<file path="src/rtl/ram16k_arbiter.sv">
// Two-port arbiter in front of a single-port RAM16K: port 0 (CPU) has priority,
// port 1 (DMA/IO) is protected from starvation and may lock the RAM for short bursts.
module ram16k_arbiter #(
  parameter int ADDR_W   = 14,
  parameter int DATA_W   = 16,
  parameter int MAX_WAIT = 4,
  parameter int MAX_LOCK = 8
) (
  input  logic              clk,
  input  logic              reset,

  input  logic              req0,
  input  logic              we0,
  input  logic [ADDR_W-1:0] addr0,
  input  logic [DATA_W-1:0] wdata0,
  output logic              gnt0,
  output logic [DATA_W-1:0] rdata0,
  output logic              rvalid0,

  input  logic              req1,
  input  logic              we1,
  input  logic [ADDR_W-1:0] addr1,
  input  logic [DATA_W-1:0] wdata1,
  input  logic              lock1,
  output logic              gnt1,
  output logic [DATA_W-1:0] rdata1,
  output logic              rvalid1,

  output logic              mem_load,
  output logic [ADDR_W-1:0] mem_address,
  output logic [DATA_W-1:0] mem_in,
  input  logic [DATA_W-1:0] mem_out
);

  typedef enum logic {ARB, LOCK1} state_t;

  localparam logic [3:0] WAIT_LIMIT = 4'(MAX_WAIT);
  localparam logic [7:0] LOCK_LIMIT = 8'(MAX_LOCK);

  state_t     state, state_nx;
  logic [3:0] wait_cnt, wait_nx;
  logic [7:0] lock_cnt, lock_nx;

  // NOTE: every output of a combinational block gets a default first, so no path
  // leaves a signal unassigned and no latch is inferred.
  always_comb begin
    gnt0     = 1'b0;
    gnt1     = 1'b0;
    state_nx = state;
    lock_nx  = lock_cnt;

    unique case (state)
      ARB: begin
        if (req1 && wait_cnt == WAIT_LIMIT) gnt1 = 1'b1;
        else if (req0)                      gnt0 = 1'b1;
        else if (req1)                      gnt1 = 1'b1;
        // A single-grant lock limit is exhausted by this grant, so stay in ARB.
        if (gnt1 && lock1 && MAX_LOCK > 1) begin
          state_nx = LOCK1;
          lock_nx  = 8'd1;
        end
      end
      LOCK1: begin
        if (req1) begin
          gnt1    = 1'b1;
          lock_nx = lock_cnt + 8'd1;
          if (!lock1 || lock_nx == LOCK_LIMIT) begin
            state_nx = ARB;
            lock_nx  = 8'd0;
          end
        end else begin
          // Port 1 went idle: port 0 is served this very cycle.
          gnt0     = req0;
          state_nx = ARB;
          lock_nx  = 8'd0;
        end
      end
      default: begin
        state_nx = ARB;
        lock_nx  = 8'd0;
      end
    endcase

    if (reset) begin
      gnt0 = 1'b0;
      gnt1 = 1'b0;
    end
  end

  always_comb begin
    if (!req1 || gnt1)             wait_nx = 4'd0;
    else if (wait_cnt < WAIT_LIMIT) wait_nx = wait_cnt + 4'd1;
    else                           wait_nx = wait_cnt;
  end

  always_comb begin
    mem_load    = 1'b0;
    mem_address = '0;
    mem_in      = '0;
    if (gnt0) begin
      mem_load    = we0;
      mem_address = addr0;
      mem_in      = wdata0;
    end else if (gnt1) begin
      mem_load    = we1;
      mem_address = addr1;
      mem_in      = wdata1;
    end
  end

  // NOTE: sequential state uses non-blocking assignments so every register samples
  // the pre-edge values of its peers, independent of statement order.
  always_ff @(posedge clk or posedge reset) begin
    if (reset) begin
      state    <= ARB;
      wait_cnt <= 4'd0;
      lock_cnt <= 8'd0;
      rdata0   <= '0;
      rdata1   <= '0;
      rvalid0  <= 1'b0;
      rvalid1  <= 1'b0;
    end else begin
      state    <= state_nx;
      wait_cnt <= wait_nx;
      lock_cnt <= lock_nx;
      rvalid0  <= gnt0 && !we0;
      rvalid1  <= gnt1 && !we1;
      if (gnt0 && !we0) rdata0 <= mem_out;
      if (gnt1 && !we1) rdata1 <= mem_out;
    end
  end

endmodule
</file>
<file path="config.mk">
export PLATFORM = asap7
export DESIGN_NAME = ram16k_arbiter
export DESIGN_NICKNAME = d
export VERILOG_FILES = /design/src/rtl/ram16k_arbiter.sv
export SDC_FILE = /design/constraint.sdc
export NUM_CORES = 1
export LEC_CHECK = 0
export BUFFER_PORTS_ARGS = -buffer_cell BUFx3_ASAP7_75t_R
export CORE_UTILIZATION = 43
export CORNER = BC
export DETAILED_ROUTE_END_ITERATION = 8
export PLACE_DENSITY = 0.88
export RECOVER_POWER = 50
export SYNTH_ARGS = -nofsm -noshare
export SYNTH_HDL_FRONTEND = slang
export SYNTH_SLANG_ARGS = --single-unit
export TNS_END_PERCENT = 1
</file>
<file path="constraint.sdc">
# times in ps, capacitances in fF
create_clock -name clk -period 250 [get_ports clk]
set_input_delay 25 -clock clk [delete_from_list [all_inputs] [get_ports clk]]
set_output_delay 25 -clock clk [all_outputs]
set_load 10 [all_outputs]
</file>
<file path="asap7_excerpts/config.mk">
# Some lines of asap7/config.mk
# A value set with ?= is a default, which the design's own settings replace.
export DONT_USE_CELLS          = *x1p*_ASAP7* *xp*_ASAP7*
export DONT_USE_CELLS          += SDF* ICG*
export IO_PLACER_H             ?= M4
export IO_PLACER_V             ?= M5
export PLACE_DENSITY ?= 0.60
export MIN_ROUTING_LAYER       ?= M2
export MIN_CLK_ROUTING_LAYER   ?= M4
export MAX_ROUTING_LAYER       ?= M7
</file>
<file path="asap7_excerpts/tech.lef">
# Some lines of asap7/lef/asap7_tech_1x_201209.lef
LAYER M2
  TYPE ROUTING ;
  DIRECTION HORIZONTAL ;
  WIDTH 0.018 ;
  PITCH 0.045 0.036 ;
END M2
LAYER M3
  TYPE ROUTING ;
  DIRECTION VERTICAL ;
  PITCH 0.036 ;
  WIDTH 0.018 ;
END M3
LAYER M4
  TYPE ROUTING ;
  DIRECTION HORIZONTAL ;
  PITCH 0.048 ;
  WIDTH 0.024 ;
END M4
LAYER M5
  TYPE ROUTING ;
  DIRECTION VERTICAL ;
  PITCH 0.048 ;
  WIDTH 0.024 ;
END M5
LAYER M6
  TYPE ROUTING ;
  DIRECTION HORIZONTAL ;
  PITCH 0.064 ;
  WIDTH 0.032 ;
END M6
LAYER M7
  TYPE ROUTING ;
  DIRECTION VERTICAL ;
  PITCH 0.064 ;
  WIDTH 0.032 ;
  TYPE ROUTING ;
  DIRECTION VERTICAL ;
END M7
# Some lines of asap7/lef/asap7sc7p5t_28_R_1x_220121a.lef
SITE asap7sc7p5t
  CLASS CORE ;
  SIZE 0.054 BY 0.270 ;
END asap7sc7p5t
</file>
<file path="asap7_excerpts/setRC.tcl">
# Some lines of asap7/setRC.tcl
# Resistance in kohm and capacitance in fF, per um of wire. Final timing uses extracted values instead.
set_layer_rc -layer M2 -resistance 4.62311E-02 -capacitance 1.84542E-01
set_layer_rc -layer M3 -resistance 3.63251E-02 -capacitance 1.53955E-01
set_layer_rc -layer M4 -resistance 2.03083E-02 -capacitance 1.89434E-01
set_layer_rc -layer M5 -resistance 1.93005E-02 -capacitance 1.71593E-01
set_layer_rc -layer M6 -resistance 1.18619E-02 -capacitance 1.76146E-01
set_layer_rc -layer M7 -resistance 1.25311E-02 -capacitance 1.47030E-01
set_wire_rc -signal -resistance 3.23151E-02 -capacitance 1.73323E-01
set_wire_rc -clock -resistance 5.13971E-02 -capacitance 1.44549E-01
</file>
<file path="asap7_excerpts/cells.lib">
/* Parts of the Liberty data used for synthesis and timing (excerpt, values as in the source).
   Cells: for some kinds of gate, the type with the most total area after synthesis of run 1. It
   also covers part of the worst setup path after layout of run 1. Delay tables are given for some
   arcs of that path, cut to the rows and columns near its slews and loads. Where several tables fit
   an arc's edges, the slowest sets its delay; tables that set no delay on this path are left out.
   All files have the units and conditions of the first. Everything else is left out. */
/* asap7/lib/NLDM/asap7sc7p5t_AO_RVT_FF_nldm_211120.lib.gz */
library (asap7sc7p5t_AO_RVT_FF_nldm_211120) {
  delay_model : table_lookup;
  capacitive_load_unit (1,ff);
  leakage_power_unit : "1pW";
  time_unit : "1ps";
  voltage_unit : "1V";
  input_threshold_pct_fall : 50;
  input_threshold_pct_rise : 50;
  nom_temperature : 0;
  nom_voltage : 0.77;
  output_threshold_pct_fall : 50;
  output_threshold_pct_rise : 50;
  slew_lower_threshold_pct_fall : 10;
  slew_lower_threshold_pct_rise : 10;
  slew_upper_threshold_pct_fall : 90;
  slew_upper_threshold_pct_rise : 90;
  operating_conditions (PVT_0P77V_0C) {
    process : 1;
    temperature : 0;
    voltage : 0.77;
  }
  lu_table_template (delay_template_7x7_x1) {
    variable_1 : input_net_transition;
    variable_2 : total_output_net_capacitance;
  }
  cell (AO32x2_ASAP7_75t_R) {
    area : 0.13122;
    leakage_power () {
      value : 109.55;
    }
    pin (Y) {
      direction : output;
      function : "(A1 * A2 * A3) + (B1 * B2)";
      max_capacitance : 92.16;
      timing () {
        related_pin : "B2";
        timing_sense : positive_unate;
        timing_type : combinational;
        when : "(A1 * A2 * !A3 * B1)";
        cell_rise (delay_template_7x7_x1) {
          index_1 ("20, 40, 80");
          index_2 ("1.44, 2.88, 5.76");
          values ( \
            "23.6412, 26.727, 31.775", \
            "26.8237, 29.9564, 35.056", \
            "31.7214, 34.9715, 40.1992" \
          );
        }
      }
    }
    pin (A1) {
      direction : input;
      capacitance : 0.561922;
    }
    pin (A2) {
      direction : input;
      capacitance : 0.469544;
    }
    pin (A3) {
      direction : input;
      capacitance : 0.517215;
    }
    pin (B1) {
      direction : input;
      capacitance : 0.487359;
    }
    pin (B2) {
      direction : input;
      capacitance : 0.443631;
    }
  }
}
/* asap7/lib/NLDM/asap7sc7p5t_INVBUF_RVT_FF_nldm_220122.lib.gz */
library (asap7sc7p5t_INVBUF_RVT_FF_nldm_211120) {
  lu_table_template (delay_template_7x7_x1) {
    variable_1 : input_net_transition;
    variable_2 : total_output_net_capacitance;
  }
  cell (BUFx6f_ASAP7_75t_R) {
    area : 0.1458;
    pin (Y) {
      direction : output;
      function : "A";
      max_capacitance : 184.32;
      timing () {
        related_pin : "A";
        timing_sense : positive_unate;
        timing_type : combinational;
        cell_rise (delay_template_7x7_x1) {
          index_1 ("10, 20");
          index_2 ("2.88, 5.76, 11.52");
          values ( \
            "12.7552, 14.4453, 17.3573", \
            "15.2904, 17.0001, 19.9247" \
          );
        }
      }
    }
    pin (A) {
      direction : input;
      capacitance : 1.33316;
    }
  }
  cell (INVx1_ASAP7_75t_R) {
    area : 0.04374;
    leakage_power () {
      value : 32.6162;
    }
    pin (Y) {
      direction : output;
      function : "!A";
      max_capacitance : 46.08;
    }
    pin (A) {
      direction : input;
      capacitance : 0.683716;
    }
  }
  cell (INVx4_ASAP7_75t_R) {
    area : 0.08748;
    pin (Y) {
      direction : output;
      function : "!A";
      max_capacitance : 184.32;
      timing () {
        related_pin : "A";
        timing_sense : negative_unate;
        timing_type : combinational;
        cell_rise (delay_template_7x7_x1) {
          index_1 ("10, 20, 40");
          index_2 ("5.76, 11.52, 23.04");
          values ( \
            "8.66203, 12.5825, 20.2706", \
            "11.3592, 15.9754, 23.7326", \
            "15.041, 21.2557, 30.6438" \
          );
        }
      }
    }
    pin (A) {
      direction : input;
      capacitance : 2.5933;
    }
  }
}
/* asap7/lib/NLDM/asap7sc7p5t_OA_RVT_FF_nldm_211120.lib.gz */
library (asap7sc7p5t_OA_RVT_FF_nldm_211120) {
  lu_table_template (delay_template_7x7_x1) {
    variable_1 : input_net_transition;
    variable_2 : total_output_net_capacitance;
  }
  cell (OA21x2_ASAP7_75t_R) {
    area : 0.10206;
    leakage_power () {
      value : 118.393;
    }
    pin (Y) {
      direction : output;
      function : "(A1 * B) + (A2 * B)";
      max_capacitance : 92.16;
    }
    pin (A1) {
      direction : input;
      capacitance : 0.618357;
    }
    pin (A2) {
      direction : input;
      capacitance : 0.64849;
    }
    pin (B) {
      direction : input;
      capacitance : 0.636321;
    }
  }
  cell (OA31x2_ASAP7_75t_R) {
    area : 0.2187;
    pin (Y) {
      direction : output;
      function : "(A1 * B1) + (A2 * B1) + (A3 * B1)";
      max_capacitance : 92.16;
      timing () {
        related_pin : "B1";
        timing_sense : positive_unate;
        timing_type : combinational;
        when : "(A1 * A2 * !A3)";
        cell_fall (delay_template_7x7_x1) {
          index_1 ("5, 10");
          index_2 ("1.44, 2.88, 5.76");
          values ( \
            "18.9508, 21.6418, 25.9826", \
            "20.6819, 23.3729, 27.7148" \
          );
        }
      }
    }
    pin (A1) {
      direction : input;
      capacitance : 0.976859;
    }
    pin (A2) {
      direction : input;
      capacitance : 0.981166;
    }
    pin (A3) {
      direction : input;
      capacitance : 1.15869;
    }
    pin (B1) {
      direction : input;
      capacitance : 0.556164;
    }
  }
}
/* asap7/lib/NLDM/asap7sc7p5t_SIMPLE_RVT_FF_nldm_211120.lib.gz */
library (asap7sc7p5t_SIMPLE_RVT_FF_nldm_250407) {
  lu_table_template (delay_template_7x7) {
    variable_1 : input_net_transition;
    variable_2 : total_output_net_capacitance;
  }
  cell (AND2x4_ASAP7_75t_R) {
    area : 0.1458;
    pin (Y) {
      direction : output;
      function : "(A * B)";
      max_capacitance : 184.32;
      timing () {
        related_pin : "A";
        timing_sense : positive_unate;
        timing_type : combinational;
        cell_fall (delay_template_7x7) {
          index_1 ("20, 40, 80");
          index_2 ("2.88, 5.76");
          values ( \
            "19.2737, 21.5035", \
            "24.3851, 26.717", \
            "31.6507, 34.1595" \
          );
        }
      }
    }
    pin (A) {
      direction : input;
      capacitance : 1.12829;
    }
    pin (B) {
      direction : input;
      capacitance : 1.0873;
    }
  }
  cell (OR3x1_ASAP7_75t_R) {
    area : 0.08748;
    cell_leakage_power : 72.8067;
    leakage_power () {
      value : 72.8067;
    }
    pin (Y) {
      direction : output;
      function : "(A) + (B) + (C)";
      max_capacitance : 46.08;
    }
    pin (A) {
      direction : input;
      capacitance : 0.653695;
    }
    pin (B) {
      direction : input;
      capacitance : 0.613187;
    }
    pin (C) {
      direction : input;
      capacitance : 0.646268;
    }
  }
  cell (OR3x2_ASAP7_75t_R) {
    area : 0.10206;
    pin (Y) {
      direction : output;
      function : "(A) + (B) + (C)";
      max_capacitance : 92.16;
      timing () {
        related_pin : "A";
        timing_sense : positive_unate;
        timing_type : combinational;
        cell_fall (delay_template_7x7) {
          index_1 ("5, 10");
          index_2 ("2.88, 5.76, 11.52");
          values ( \
            "25.6574, 30.3851, 38.3175", \
            "26.8677, 31.597, 39.5291" \
          );
        }
      }
    }
    pin (A) {
      direction : input;
      capacitance : 0.654571;
    }
    pin (B) {
      direction : input;
      capacitance : 0.613134;
    }
    pin (C) {
      direction : input;
      capacitance : 0.643408;
    }
  }
}
/* asap7/lib/NLDM/asap7sc7p5t_SEQ_RVT_FF_nldm_220123.lib */
library (asap7sc7p5t_SEQ_RVT_FF_nldm_220123) {
  lu_table_template (delay_template_7x7) {
    variable_1 : input_net_transition;
    variable_2 : total_output_net_capacitance;
  }
  cell (DFFASRHQNx1_ASAP7_75t_R) {
    area : 0.37908;
    leakage_power () {
      value : 190.671;
    }
    pin (QN) {
      direction : output;
      function : "IQN";
      max_capacitance : 46.08;
      timing () {
        related_pin : "CLK";
        timing_sense : non_unate;
        timing_type : rising_edge;
        cell_fall (delay_template_7x7) {
          index_1 ("10, 20, 40");
          index_2 ("1.44, 2.88");
          values ( \
            "41.9779, 48.2945", \
            "44.7739, 51.0991", \
            "48.9207, 55.2367" \
          );
        }
      }
    }
    pin (CLK) {
      direction : input;
      capacitance : 0.503152;
    }
    pin (D) {
      direction : input;
      capacitance : 0.623429;
    }
    pin (RESETN) {
      direction : input;
      capacitance : 0.802909;
    }
    pin (SETN) {
      direction : input;
      capacitance : 1.16446;
    }
    ff (IQN,IQNN) {
      clear : "!SETN";
      clocked_on : "CLK";
      next_state : "!D";
      preset : "!RESETN";
    }
  }
}
</file>
======== Cells and area after synthesis of run 1, for the excerpt's cell types ========
instances and area
  cell type                      count  total area (um^2)
  DFFASRHQNx1                    47     17.817
  AO32x2                         29     3.805
  OA21x2                         32     3.266
  INVx1                          48     2.100
  OR3x1                          22     1.925
  BUFx6f                         3      0.437
  OA31x2                         1      0.219
  AND2x4                         1      0.146
  OR3x2                          1      0.102
  INVx4                          1      0.087
  types not in the excerpt (28)  93     9.681
  total                          278    39.585

======== Slew, load and delay along the final worst setup path of run 1 ========
With extracted wires. A load is pins plus wire; the timer also models wire resistance, so a delay can differ from the table's value at that load.
launch
  path kind ............................... reg2out
  launch clock arrival .................... 41.3 ps
arcs
  cell type    arc      edge in and out  input wire delay (ps)  input transition (ps)  fanout  output load (fF)  arc delay (ps)
  DFFASRHQNx1  CLK->QN  rise->fall       0.0                    31.3                   2       1.90              49.1
  AND2x4       A->Y     fall->fall       0.1                    22.1                   2       1.44              18.7
  OA31x2       B1->Y    fall->fall       0.2                    5.7                    2       1.53              19.3
  OR3x2        A->Y     fall->fall       0.1                    9.9                    6       8.67              34.8
  INVx4        A->Y     fall->rise       1.5                    30.6                   16      9.57              16.5
  AO32x2       B2->Y    rise->rise       0.8                    23.1                   1       1.75              24.7
  BUFx6f       A->Y     rise->rise       0.2                    12.2                   1       10.34             16.8
end of the path
  arrival time ............................ 225.2 ps
  required time ........................... 225.0 ps
  slack ................................... -0.2 ps

==> results of run 1 <==
## per-layer routing
metal  global-route usage  share of wire  vias up
M3                  0.189           0.46      361
M5                 0.0312          0.043        2
M1                      -              -     1343
M6                      0        0.00088        0
M2                  0.197           0.30     1931
M7                      0              0        -
M4                 0.0748           0.20       60
## registers in the layout (all words and copies together), names as in the netlist
signal and count:
state 1, lock_cnt 8, rvalid1 1, rvalid0 1, rdata0 16, rdata1 16, wait_cnt 4
## metrics by stage
step / cell area, um^2 / hold WS, ps / util
after floorplan: 41.6 / 33.1 / -
after global placement: 55.0 / 44.8 / 0.609
after detailed placement: 55.0 / 45.2 / 0.609
after CTS: 58.1 / 1.04 / 0.643
after global routing: 58.1 / 0.786 / 0.643
final: 58.1 / 2.33 / 0.643
## placed cells by master (no fill, tap or decap), types with 4 or more instances in the layout
cell / netlist / final
BUFx3: 3 / 108
INVx1: 48 / 47
DFFASRHQNx1: 47 / 47
TIEHIx1: 1 / 47
OA21x2: 32 / 32
BUFx6f: 3 / 31
AO32x2: 29 / 29
BUFx2: 14 / 24
OR3x1: 22 / 22
OR4x1: 18 / 18
OAI21x1: 5 / 5
OR2x2: 5 / 5
AO221x1: 5 / 5
AO21x1: 5 / 5
NAND2x1: 4 / 4
AND3x1: 4 / 4
## power groups by stage
stage | registers (mW) | clock network [mW] | logic [mW]
3_5_place_dp | 0.322 | 0 | 0.492
5_1_grt | 0.316 | 0.190 | 0.517
4_1_cts | 0.315 | 0.181 | 0.511
6_report | 0.315 | 0.180 | 0.504
3_3_place_gp | 0.321 | 0 | 0.489
2_1_floorplan | 0.318 | 0 | 0.356
## critical path, stage by stage (launching register included)
cell	delay, ps
DFFASRHQNx1	49
AND2x4	19
OA31x2	19
OR3x2	35
INVx4	17
AO32x2	25
BUFx6f	17
## path summary, 6_finish.rpt
kind	to	startpoint	cells past startpoint
max in group asynchronous	lock_cnt[2]	reset	3
setup / recovery	mem_in[1]	state	6
hold reg to reg	lock_cnt[0]	lock_cnt[0]	1
hold / removal	state	req0	3
min in group asynchronous	wait_cnt[0]	reset	3
setup reg to reg	rdata0[3]	wait_cnt[3]	5
## cells by family (layout without fill, tap and decap cells)
family | count (synthesis) | after routing | share of synthesized area
AOI/OAI and AO/OA | 86 | 87 | 0.259
xor gates and xnor gates | 2 | 2 | 0.00810
buffers and inverters | 72 | 217 | 0.110
DFF | 47 | 47 | 0.450
other | 1 | 47 | 0.00110
and+or+nand+nor | 70 | 70 | 0.172
## repair_timing
action | in CTS | in global routing
pin swaps | 30 | 2
hold buffers | 1 | 0
cloned | 1 | 1
gates resized for setup | 65 | 1
setup buffers | 2 | 1
hold endpoints to repair | 3 | 0
endpoints found under the setup margin | 31 | 32
## final cells by class
type	instances	share of cell area
inverter	50	0.0392
tie	47	0.0354
clock buffer	7	0.0143
tap	70	0.0352
timing repair inverter	1	0.00151
clock inverter	1	0.00176
timing repair buffer	158	0.264
multi-input combinational	159	0.301
sequential	47	0.307
==> reports/metrics.cfg, run 1 <==
[synthesis]
ys.flop_type=DFFASRHQNx1
ys_seq_area_frac=0.450
syn_inst=278
post-synth-top-area-cell=DFFASRHQNx1
synth_most_common_cell=INVx1
synthArstFlopShare=1.00
yosysWarnings=1
netlist_area_um2=39.6
synth_area_per_cell_um2=0.142
synth_top_area_frac=0.450
ys_types=38
ys_seq_elements=47
ys_top_cells_by_count=48 x INVx1, 47 x DFFASRHQNx1, 32 x OA21x2, 29 x AO32x2, 22 x OR3x1
synthTopCellsByArea=DFFASRHQNx1 45%, AO32x2 9.6%, OA21x2 8.3%, INVx1 5.3%, OR3x1 4.9%

[run_status]
violations=negative setup slack
status=finished with violations

[power]
p_total_mw=0.999
ir_drop_mv=6.06
power_frac_seq=0.315
p_int_mw=0.567
power_switching_mw=0.432
p_leak_nw=31.9
powerDensity_nw_per_um2=17200
p_sw_frac=0.432
pwr-share-clk=0.181
comb_power_share=0.505

[cts]
cts_tree=done
ctsRootBufferMaster=BUFx2
clockBufferDepth=2
htreeDepth=2
clock_sinks=47
cts-buffers-inserted=5
clk_latency_ps=41
cts.clk_slew.worst_paths_ps=31

[cells_and_area]
synthToLayoutAreaGrowth_pct=46.7
diodes=0
seq_area_um2=17.8
final_cell_count_no_fill=540
multi_input_area_um2=17.5
layout.nets=552
nFillCells=433
layout-drive-gt1-share=0.530

[detailed_routing]
m3_length_um=524
firstDrtPassIters=4
avgRoutedWirePerCell_um=2.11
vias=3697
drc_errors=0
viasPerCell=6.85
m4_length_um=223
drt-initial-drc-count=77
detail-route-antenna-nets=0
routed_wl_mm=1.14
wl_m2_um=338

[placed_design]
placedCellCount=526
port_buffers=149
gp_congestion=0.610
hpwl_um=869
place_ws_ps=32.2

[die]
floorplan.rows=35
die_h_um=11.6
dieWidth_um=11.6
initial_core_util=0.438
die-area_um2=134
coreArea_um2=90.3
num_io_pins=150

[timing]
fin_skew_ps=4.30
finalCritPeriodShare=1.00
fin_crit_ps=250
fmaxAchievable_mhz=4000
hold_viol_final=0
finalSetupViolCount=2
setup_ws_ps=-0.174
rsz0062_at_grt=yes
worst_pin_slew_ps=180
fin_setup_tns_ps=-0.302
relSlewSlack=0.436
final_max_slew_viol_count=0

[critical_path]
critPathRequiredTime_ps=225
path_class=reg -> out
r2r_setup_slack_ps=46
startpoint_type=flop
path_max_fanout=16
worstPathArrival_ps=225
end_kind=output pin

[grt]
grt_pass1_vias=3450
grt_first_pass_wirelength_mm=1.74
overflow=0
grt_usage=0.0995
grt_max_degree=48

[flow_run]
maxCapViolCount=0

[worst_hold_path]
holdCritPathClass=in -> reg

Note: power is estimated with default switching activity, not from simulation.
==> run 2: changes to the inputs <==
--- a/config.mk
+++ b/config.mk
@@ -6,10 +6,10 @@
 export NUM_CORES = 1
 export LEC_CHECK = 0
 export BUFFER_PORTS_ARGS = -buffer_cell BUFx3_ASAP7_75t_R
-export CORE_UTILIZATION = 43
+export CORE_UTILIZATION = 40
 export CORNER = BC
 export DETAILED_ROUTE_END_ITERATION = 8
-export PLACE_DENSITY = 0.88
+export PLACE_DENSITY = 0.73
 export RECOVER_POWER = 50
 export SYNTH_ARGS = -nofsm -noshare
 export SYNTH_HDL_FRONTEND = slang
==> run 2 against run 1 <==
  * The run still ends with negative setup slack unresolved
  * Cell count is 1.1% higher
  * Non-clock buffer count up 2
  * Clock power down 18%
  * First-iteration DRC count is 25% higher
==> reports/metrics.cfg, run 2 (synthesis gave the netlist of run 1 again) <==
[critical_path]
critPathTopFamily=flip-flops  ; was simple AND/OR/NAND/NOR gates
worstPathArrival_ps=228  ; was 225 ps
crit_path_top_delay_cell=DFFASRHQNx1  ; unchanged
path_max_fanout=8  ; was 16
path_cells=AND2x4 -> OA31x2 -> OR3x2 -> BUFx6f -> INVx5 -> AO32x2 -> BUFx6f  ; was AND2x4 -> OA31x2 -> OR3x2 -> INVx4 -> AO32x2 -> BUFx6f
path_buf_inv=3  ; was 2
startpoint_type=flop  ; unchanged
path_class=reg -> out  ; unchanged
critPathRequiredTime_ps=225  ; about the same
end_kind=output pin  ; unchanged
crit_top_cell=BUFx6f
critPathMaxStageDelay_ps=50  ; was 49 ps

[cts]
cts.clk_slew.worst_paths_ps=37  ; was 31 ps
clockBufferDepth=2  ; unchanged
cts-buffers-inserted=5  ; unchanged
clock_sinks=47  ; unchanged
htreeDepth=2  ; unchanged
ctsRootBufferMaster=BUFx2  ; unchanged
cts_tree=done  ; unchanged
clk_latency_ps=44  ; was 41 ps

[cells_and_area]
stdcell_area_um2=58.1  ; about the same
layout_common_cells=117 x BUFx3, 47 x DFFASRHQNx1, 47 x TIEHIx1  ; was 108 x BUFx3, 47 x INVx1, 47 x DFFASRHQNx1, 47 x TIEHIx1, 32 x OA21x2
layout_commonest_cell=BUFx3  ; unchanged
synthToLayoutAreaGrowth_pct=46.7  ; about the same
diodes=0  ; unchanged
reg_top3=rdata0 x16, rdata1 x16, lock_cnt x8  ; unchanged
nFillCells=506  ; was 433
layout.nets=556  ; was 552
layout-drive-gt1-share=0.536  ; was 0.530

[placed_design]
placed_area_um2=55.1  ; was 55.0 um^2
gp_congestion=0.659  ; was 0.610
port_buffers=149  ; unchanged
hpwl_um=854  ; was 869 um
place_ws_ps=32.5  ; was 32.2 ps

[grt]
grt_usage=0.0989  ; was 0.0995
grt_pass1_vias=3568  ; was 3450
grt_first_pass_wirelength_mm=1.77  ; was 1.74 mm
grt_max_degree=48  ; unchanged
overflow=0  ; unchanged

[detailed_routing]
routed_wl_mm=1.16  ; was 1.14 mm
viasPerCell=6.83  ; was 6.85
firstDrtPassIters=4  ; unchanged
drt-initial-drc-count=96  ; was 77
drc_errors=0  ; unchanged
avgRoutedWirePerCell_um=2.12  ; was 2.11 um
vias=3727  ; was 3697
detail-route-antenna-nets=0  ; unchanged

[die]
coreArea_um2=96.1  ; was 90.3 um^2
floorplan.rows=36  ; was 35
initial_core_util=0.412  ; was 0.438
num_io_pins=150  ; unchanged
die_h_um=11.9  ; was 11.6 um
dieWidth_um=11.9  ; was 11.6 um
die-area_um2=143  ; was 134 um^2

[timing]
final_max_slew_viol_count=0  ; unchanged
finalSetupViolCount=23  ; was 2
setup_ws_ps=-3.16  ; was -0.174 ps
worst_hold_slack_ps=1.29  ; was 2.33 ps
hold_viol_final=0  ; unchanged
fin_skew_ps=5.65  ; was 4.30 ps
fmaxAchievable_mhz=3950  ; was 4000 MHz
fin_crit_ps=253  ; was 250 ps
finalCritPeriodShare=1.01  ; was 1.00
fin_setup_tns_ps=-45.9  ; was -0.302 ps
worst_pin_slew_ps=151  ; was 180 ps
relSlewSlack=0.528  ; was 0.436
rsz0062_at_grt=yes  ; unchanged

[power]
p_total_mw=0.964  ; was 0.999 mW
power_switching_mw=0.444  ; was 0.432 mW
power_frac_seq=0.326  ; was 0.315
ir_drop_mv=5.64  ; was 6.06 mV
powerDensity_nw_per_um2=16600  ; was 17200 nW/um^2
comb_power_share=0.521  ; was 0.505
pwr-share-clk=0.153  ; was 0.181
p_int_mw=0.520  ; was 0.567 mW
p_sw_frac=0.460  ; was 0.432
p_leak_nw=31.6  ; was 31.9 nW

[run_status]
violations=negative setup slack  ; unchanged
status=finished with violations  ; unchanged

[flow_run]
maxCapViolCount=0  ; unchanged

[worst_hold_path]
holdCritPathClass=in -> reg  ; unchanged

## run 2: cell count changes in the layout (fill, tap and decap cells not counted)
cell and delta:
INVx4 +1, CKINVDCx6p67 +1, INVx5 +1, BUFx3 +9, BUFx5 +1, BUFx12 -2
BUFx2 -1, INVx1 -1, BUFx6f -7, INVx2 +2
## run 2: worst reg2reg max path, stage by stage (launching register included)
cell and delay, ps:
DFFASRHQNx1 51, NAND2x1 20, OR4x1 18, BUFx5 27
AND3x2 45, OA21x2 28
## run 2: worst paths after layout
path	endpoint	slack, ps	startpoint	cells past startpoint
max	mem_address[1]	-3	state	7
min	state	1	req0	3
max reg2reg	rdata0[4]	48	wait_cnt[3]	5
min reg2reg	lock_cnt[0]	47	lock_cnt[0]	1
max in group asynchronous	rdata0[11]	186	reset	3
min in group asynchronous	wait_cnt[0]	28	reset	3
## run 2: metal layers
metal  vias up  wire (um)  global-route usage
M7           -          0                   0
M3         353        518               0.179
M6           0          0                   0
M5           0         58              0.0411
M4          63        208              0.0693
M2        1960        373               0.203
M1        1351          -                   -
## run 2: power by group through the flow
stage	Sequential, mW	Clock [mW]	Combinational, mW
2_1_floorplan	0.318	0	0.356
3_3_place_gp	0.321	0	0.489
3_5_place_dp	0.322	0	0.491
4_1_cts	0.314	0.150	0.511
5_1_grt	0.317	0.157	0.515
6_report	0.314	0.147	0.502
## run 2: timing repair
item                       CTS  global route
gates resized for setup     53             2
pin swaps                   25             0
gates cloned                 4             0
setup endpoints to repair   31            31
hold endpoints to repair     3             0
hold buffers                 1             0
setup buffers                5             0
## run 2: metrics by stage
stage	std cells	utilization
5_1_grt	546	0.605
3_3_place_gp	528	0.573
3_5_place_dp	528	0.573
2_1_floorplan	324	-
4_1_cts	546	0.607
6_report	546	0.605
## run 2: layout make-up
| type | instances | area (um^2) | area share |
|---|---|---|---|
| flip-flops and latches | 47 | 17.8 | 0.307 |
| multi-input cells | 159 | 17.5 | 0.301 |
| repair buffers | 160 | 15.2 | 0.261 |
| inverters | 50 | 2.29 | 0.0394 |
| well taps | 72 | 2.10 | 0.0362 |
| tie cells | 47 | 2.06 | 0.0354 |
| clock inverters | 3 | 0.539 | 0.00929 |
| clock buffers | 5 | 0.365 | 0.00628 |
| repair inverters | 3 | 0.248 | 0.00427 |
==> run 3: changes to the inputs <==
--- a/config.mk
+++ b/config.mk
@@ -9,7 +9,7 @@
 export CORE_UTILIZATION = 40
 export CORNER = BC
 export DETAILED_ROUTE_END_ITERATION = 8
-export PLACE_DENSITY = 0.73
+export PLACE_DENSITY = 0.71
 export RECOVER_POWER = 50
 export SYNTH_ARGS = -nofsm -noshare
 export SYNTH_HDL_FRONTEND = slang
==> constraint.sdc (replaced) <==
# times in ps, capacitances in fF
create_clock -name clk -period 290 [get_ports clk]
set_input_delay 29 -clock clk [delete_from_list [all_inputs] [get_ports clk]]
set_output_delay 29 -clock clk [all_outputs]
set_load 10 [all_outputs]
==> run 3 against run 2 <==
  * The run now ends clean
  * Critical path depth decreased by 1
  * Largest power group unchanged
  * First-iteration DRC count grew 29%
  * Non-clock buffer count is 3 lower
  * Clock skew decreased by 0.60 ps
  * Clock-buffer cell count did not move
==> reports/metrics.cfg, run 3 (synthesis gave the netlist of run 1 again) <==
[run_status]
status=completed  ; was finished with violations

[cts]
cts.clk_slew.worst_paths_ps=34  ; was 37 ps
clk_latency_ps=42  ; was 44 ps
clockBufferDepth=2  ; unchanged
ctsRootBufferMaster=BUFx2  ; unchanged
clock_sinks=47  ; unchanged
cts_tree=done  ; unchanged
htreeDepth=2  ; unchanged
cts-buffers-inserted=5  ; unchanged

[power]
comb_power_share=0.519  ; was 0.521
pwr-share-clk=0.142  ; was 0.153
powerDensity_nw_per_um2=14400  ; was 16600 nW/um^2
p_leak_nw=28.9  ; was 31.6 nW
power_frac_seq=0.339  ; was 0.326
p_int_mw=0.433  ; was 0.520 mW
power_switching_mw=0.367  ; was 0.444 mW
ir_drop_mv=4.98  ; was 5.64 mV
p_sw_frac=0.459  ; was 0.460

[timing]
relSlewSlack=0.529  ; was 0.528
rsz0062_at_grt=no  ; was yes
fin_crit_ps=280
worst_pin_slew_ps=151  ; about the same
finalCritPeriodShare=0.967
finalSetupViolCount=0  ; was 23
fmaxAchievable_mhz=3570
hold_viol_final=0  ; unchanged
fin_skew_ps=5.05  ; was 5.65 ps
fin_setup_tns_ps=0  ; was -45.9 ps
final_max_slew_viol_count=0  ; unchanged

[cells_and_area]
synthToLayoutAreaGrowth_pct=40.5  ; was 46.7%
layout-drive-gt1-share=0.525  ; was 0.536
layout.nets=549  ; was 556
final_cell_count_no_fill=539  ; was 546
reg_top3=rdata0 x16, rdata1 x16, lock_cnt x8  ; unchanged
diodes=0  ; unchanged
layout_commonest_cell=BUFx3  ; unchanged
layout_common_cells=136 x BUFx3, 48 x INVx1, 47 x DFFASRHQNx1, 47 x TIEHIx1, 32 x OA21x2  ; was 117 x BUFx3, 47 x DFFASRHQNx1, 47 x TIEHIx1

[critical_path]
critPathMaxStageDelay_ps=59  ; was 50 ps
worstSetupStartpoint=state  ; unchanged
end_kind=output pin  ; unchanged
path_buf_inv=2  ; was 3
path_cells=AND2x4 -> OA31x2 -> OR3x2 -> INVx4 -> AO32x2 -> BUFx3  ; was AND2x4 -> OA31x2 -> OR3x2 -> BUFx6f -> INVx5 -> AO32x2 -> BUFx6f
critPathTopFamily=flip-flops  ; unchanged
startpoint_type=flop  ; unchanged
critPathRequiredTime_ps=261  ; was 225 ps
path_max_fanout=32  ; was 8
path_class=reg -> out  ; unchanged
r2r_start=wait_cnt[3]  ; unchanged
worstPathArrival_ps=251  ; was 228 ps
crit_path_top_delay_cell=DFFASRHQNx1  ; unchanged

[detailed_routing]
detail-route-antenna-nets=0  ; unchanged
routed_wl_mm=1.07  ; was 1.16 mm
drc_errors=0  ; unchanged
viasPerCell=6.82  ; was 6.83
firstDrtPassIters=5  ; was 4
drt-initial-drc-count=124  ; was 96
vias=3674  ; was 3727
avgRoutedWirePerCell_um=1.98  ; was 2.12 um

[placed_design]
gp_congestion=0.593  ; was 0.659
port_buffers=149  ; unchanged
placedCellCount=526  ; was 528
hpwl_um=830  ; was 854 um

[die]
num_io_pins=150  ; unchanged
coreArea_um2=96.1  ; unchanged
floorplan.rows=36  ; unchanged
initial_core_util=0.412  ; unchanged
die-area_um2=143  ; unchanged
die_h_um=11.9  ; unchanged
dieWidth_um=11.9  ; unchanged

[grt]
grt_usage=0.0914  ; was 0.0989
grt_first_pass_wirelength_mm=1.66  ; was 1.77 mm
grt_max_degree=48  ; unchanged
overflow=0  ; unchanged
grt_pass1_vias=3367  ; was 3568

[flow_run]
maxCapViolCount=0  ; unchanged

[worst_hold_path]
min_from=req0  ; unchanged
holdCritPathClass=in -> reg  ; unchanged

## run 3: changes by cell type in the layout (fill, tap and decap cells not counted), moves of 2 or more
cell    change
INVx1       +2
INVx3       +2
BUFx6f     -24
BUFx3      +19
BUFx2       +3
INVx5       -3
INVx2       -3
## run 3: path summary, 6_finish.rpt
| kind | endpoint | slack [ps] | cells past startpoint |
|---|---|---|---|
| min in group asynchronous | state | 33 | 3 |
| worst min register to register | lock_cnt[0] | 47 | 1 |
| worst min-delay path | state | 5 | 3 |
| worst max-delay path | mem_address[6] | 10 | 6 |
| worst max register to register | rdata0[13] | 72 | 5 |
| max in group asynchronous | rdata1[6] | 219 | 3 |
## run 3: power groups by stage
| stage | Sequential (mW) | Clock (mW) | Combinational [mW] |
|---|---|---|---|
| 2_1_floorplan | 0.274 | 0 | 0.307 |
| 3_3_place_gp | 0.277 | 0 | 0.420 |
| 5_1_grt | 0.273 | 0.122 | 0.427 |
| 6_report | 0.271 | 0.114 | 0.415 |
| 3_5_place_dp | 0.278 | 0 | 0.421 |
| 4_1_cts | 0.272 | 0.115 | 0.422 |
## run 3: per-stage QoR
stage           util  cell area (um^2)  worst slack, ps  power (mW)  hold WS (ps)
2_1_floorplan      -              41.6             57.0       0.581          37.1
6_report       0.579              55.6             9.65       0.800          5.18
3_3_place_gp   0.572              54.9             54.5       0.697          46.0
4_1_cts        0.578              55.5             1.69       0.809         0.326
5_1_grt        0.579              55.6             1.58       0.822          4.04
3_5_place_dp   0.572              54.9             52.9       0.699          45.8
## run 3: final cells by class
cell class                 count  area, um^2
multi-input combinational    158        17.4
clock buffer                   5       0.365
fill                         555        40.4
timing repair buffer         157        13.4
clock inverter                 3       0.233
tap                           72        2.10
tie                           47        2.06
sequential                    47        17.8
inverter                      50        2.25
## run 3: worst register-to-register path, stage by stage (launching register included)
cell	delay [ps]
DFFASRHQNx1	59
NAND2x1	24
OR4x1	17
BUFx3	28
AND3x2	48
OA21x2	28
## run 3: metal layers
layer | wire, um | global-route usage | vias to the layer above
M7 | 0 | 0 | -
M6 | 0 | 0 | 0
M5 | 40 | 0.0286 | 0
M4 | 202 | 0.0702 | 54
M3 | 451 | 0.156 | 332
M2 | 371 | 0.203 | 1954
M1 | - | - | 1334
## run 3: timing repair
action                                  CTS  global route
hold endpoints to repair                  0             3
setup buffers                             0             4
endpoints found under the setup margin    0            31
hold buffers                              0             1
gates resized for setup                   0             0
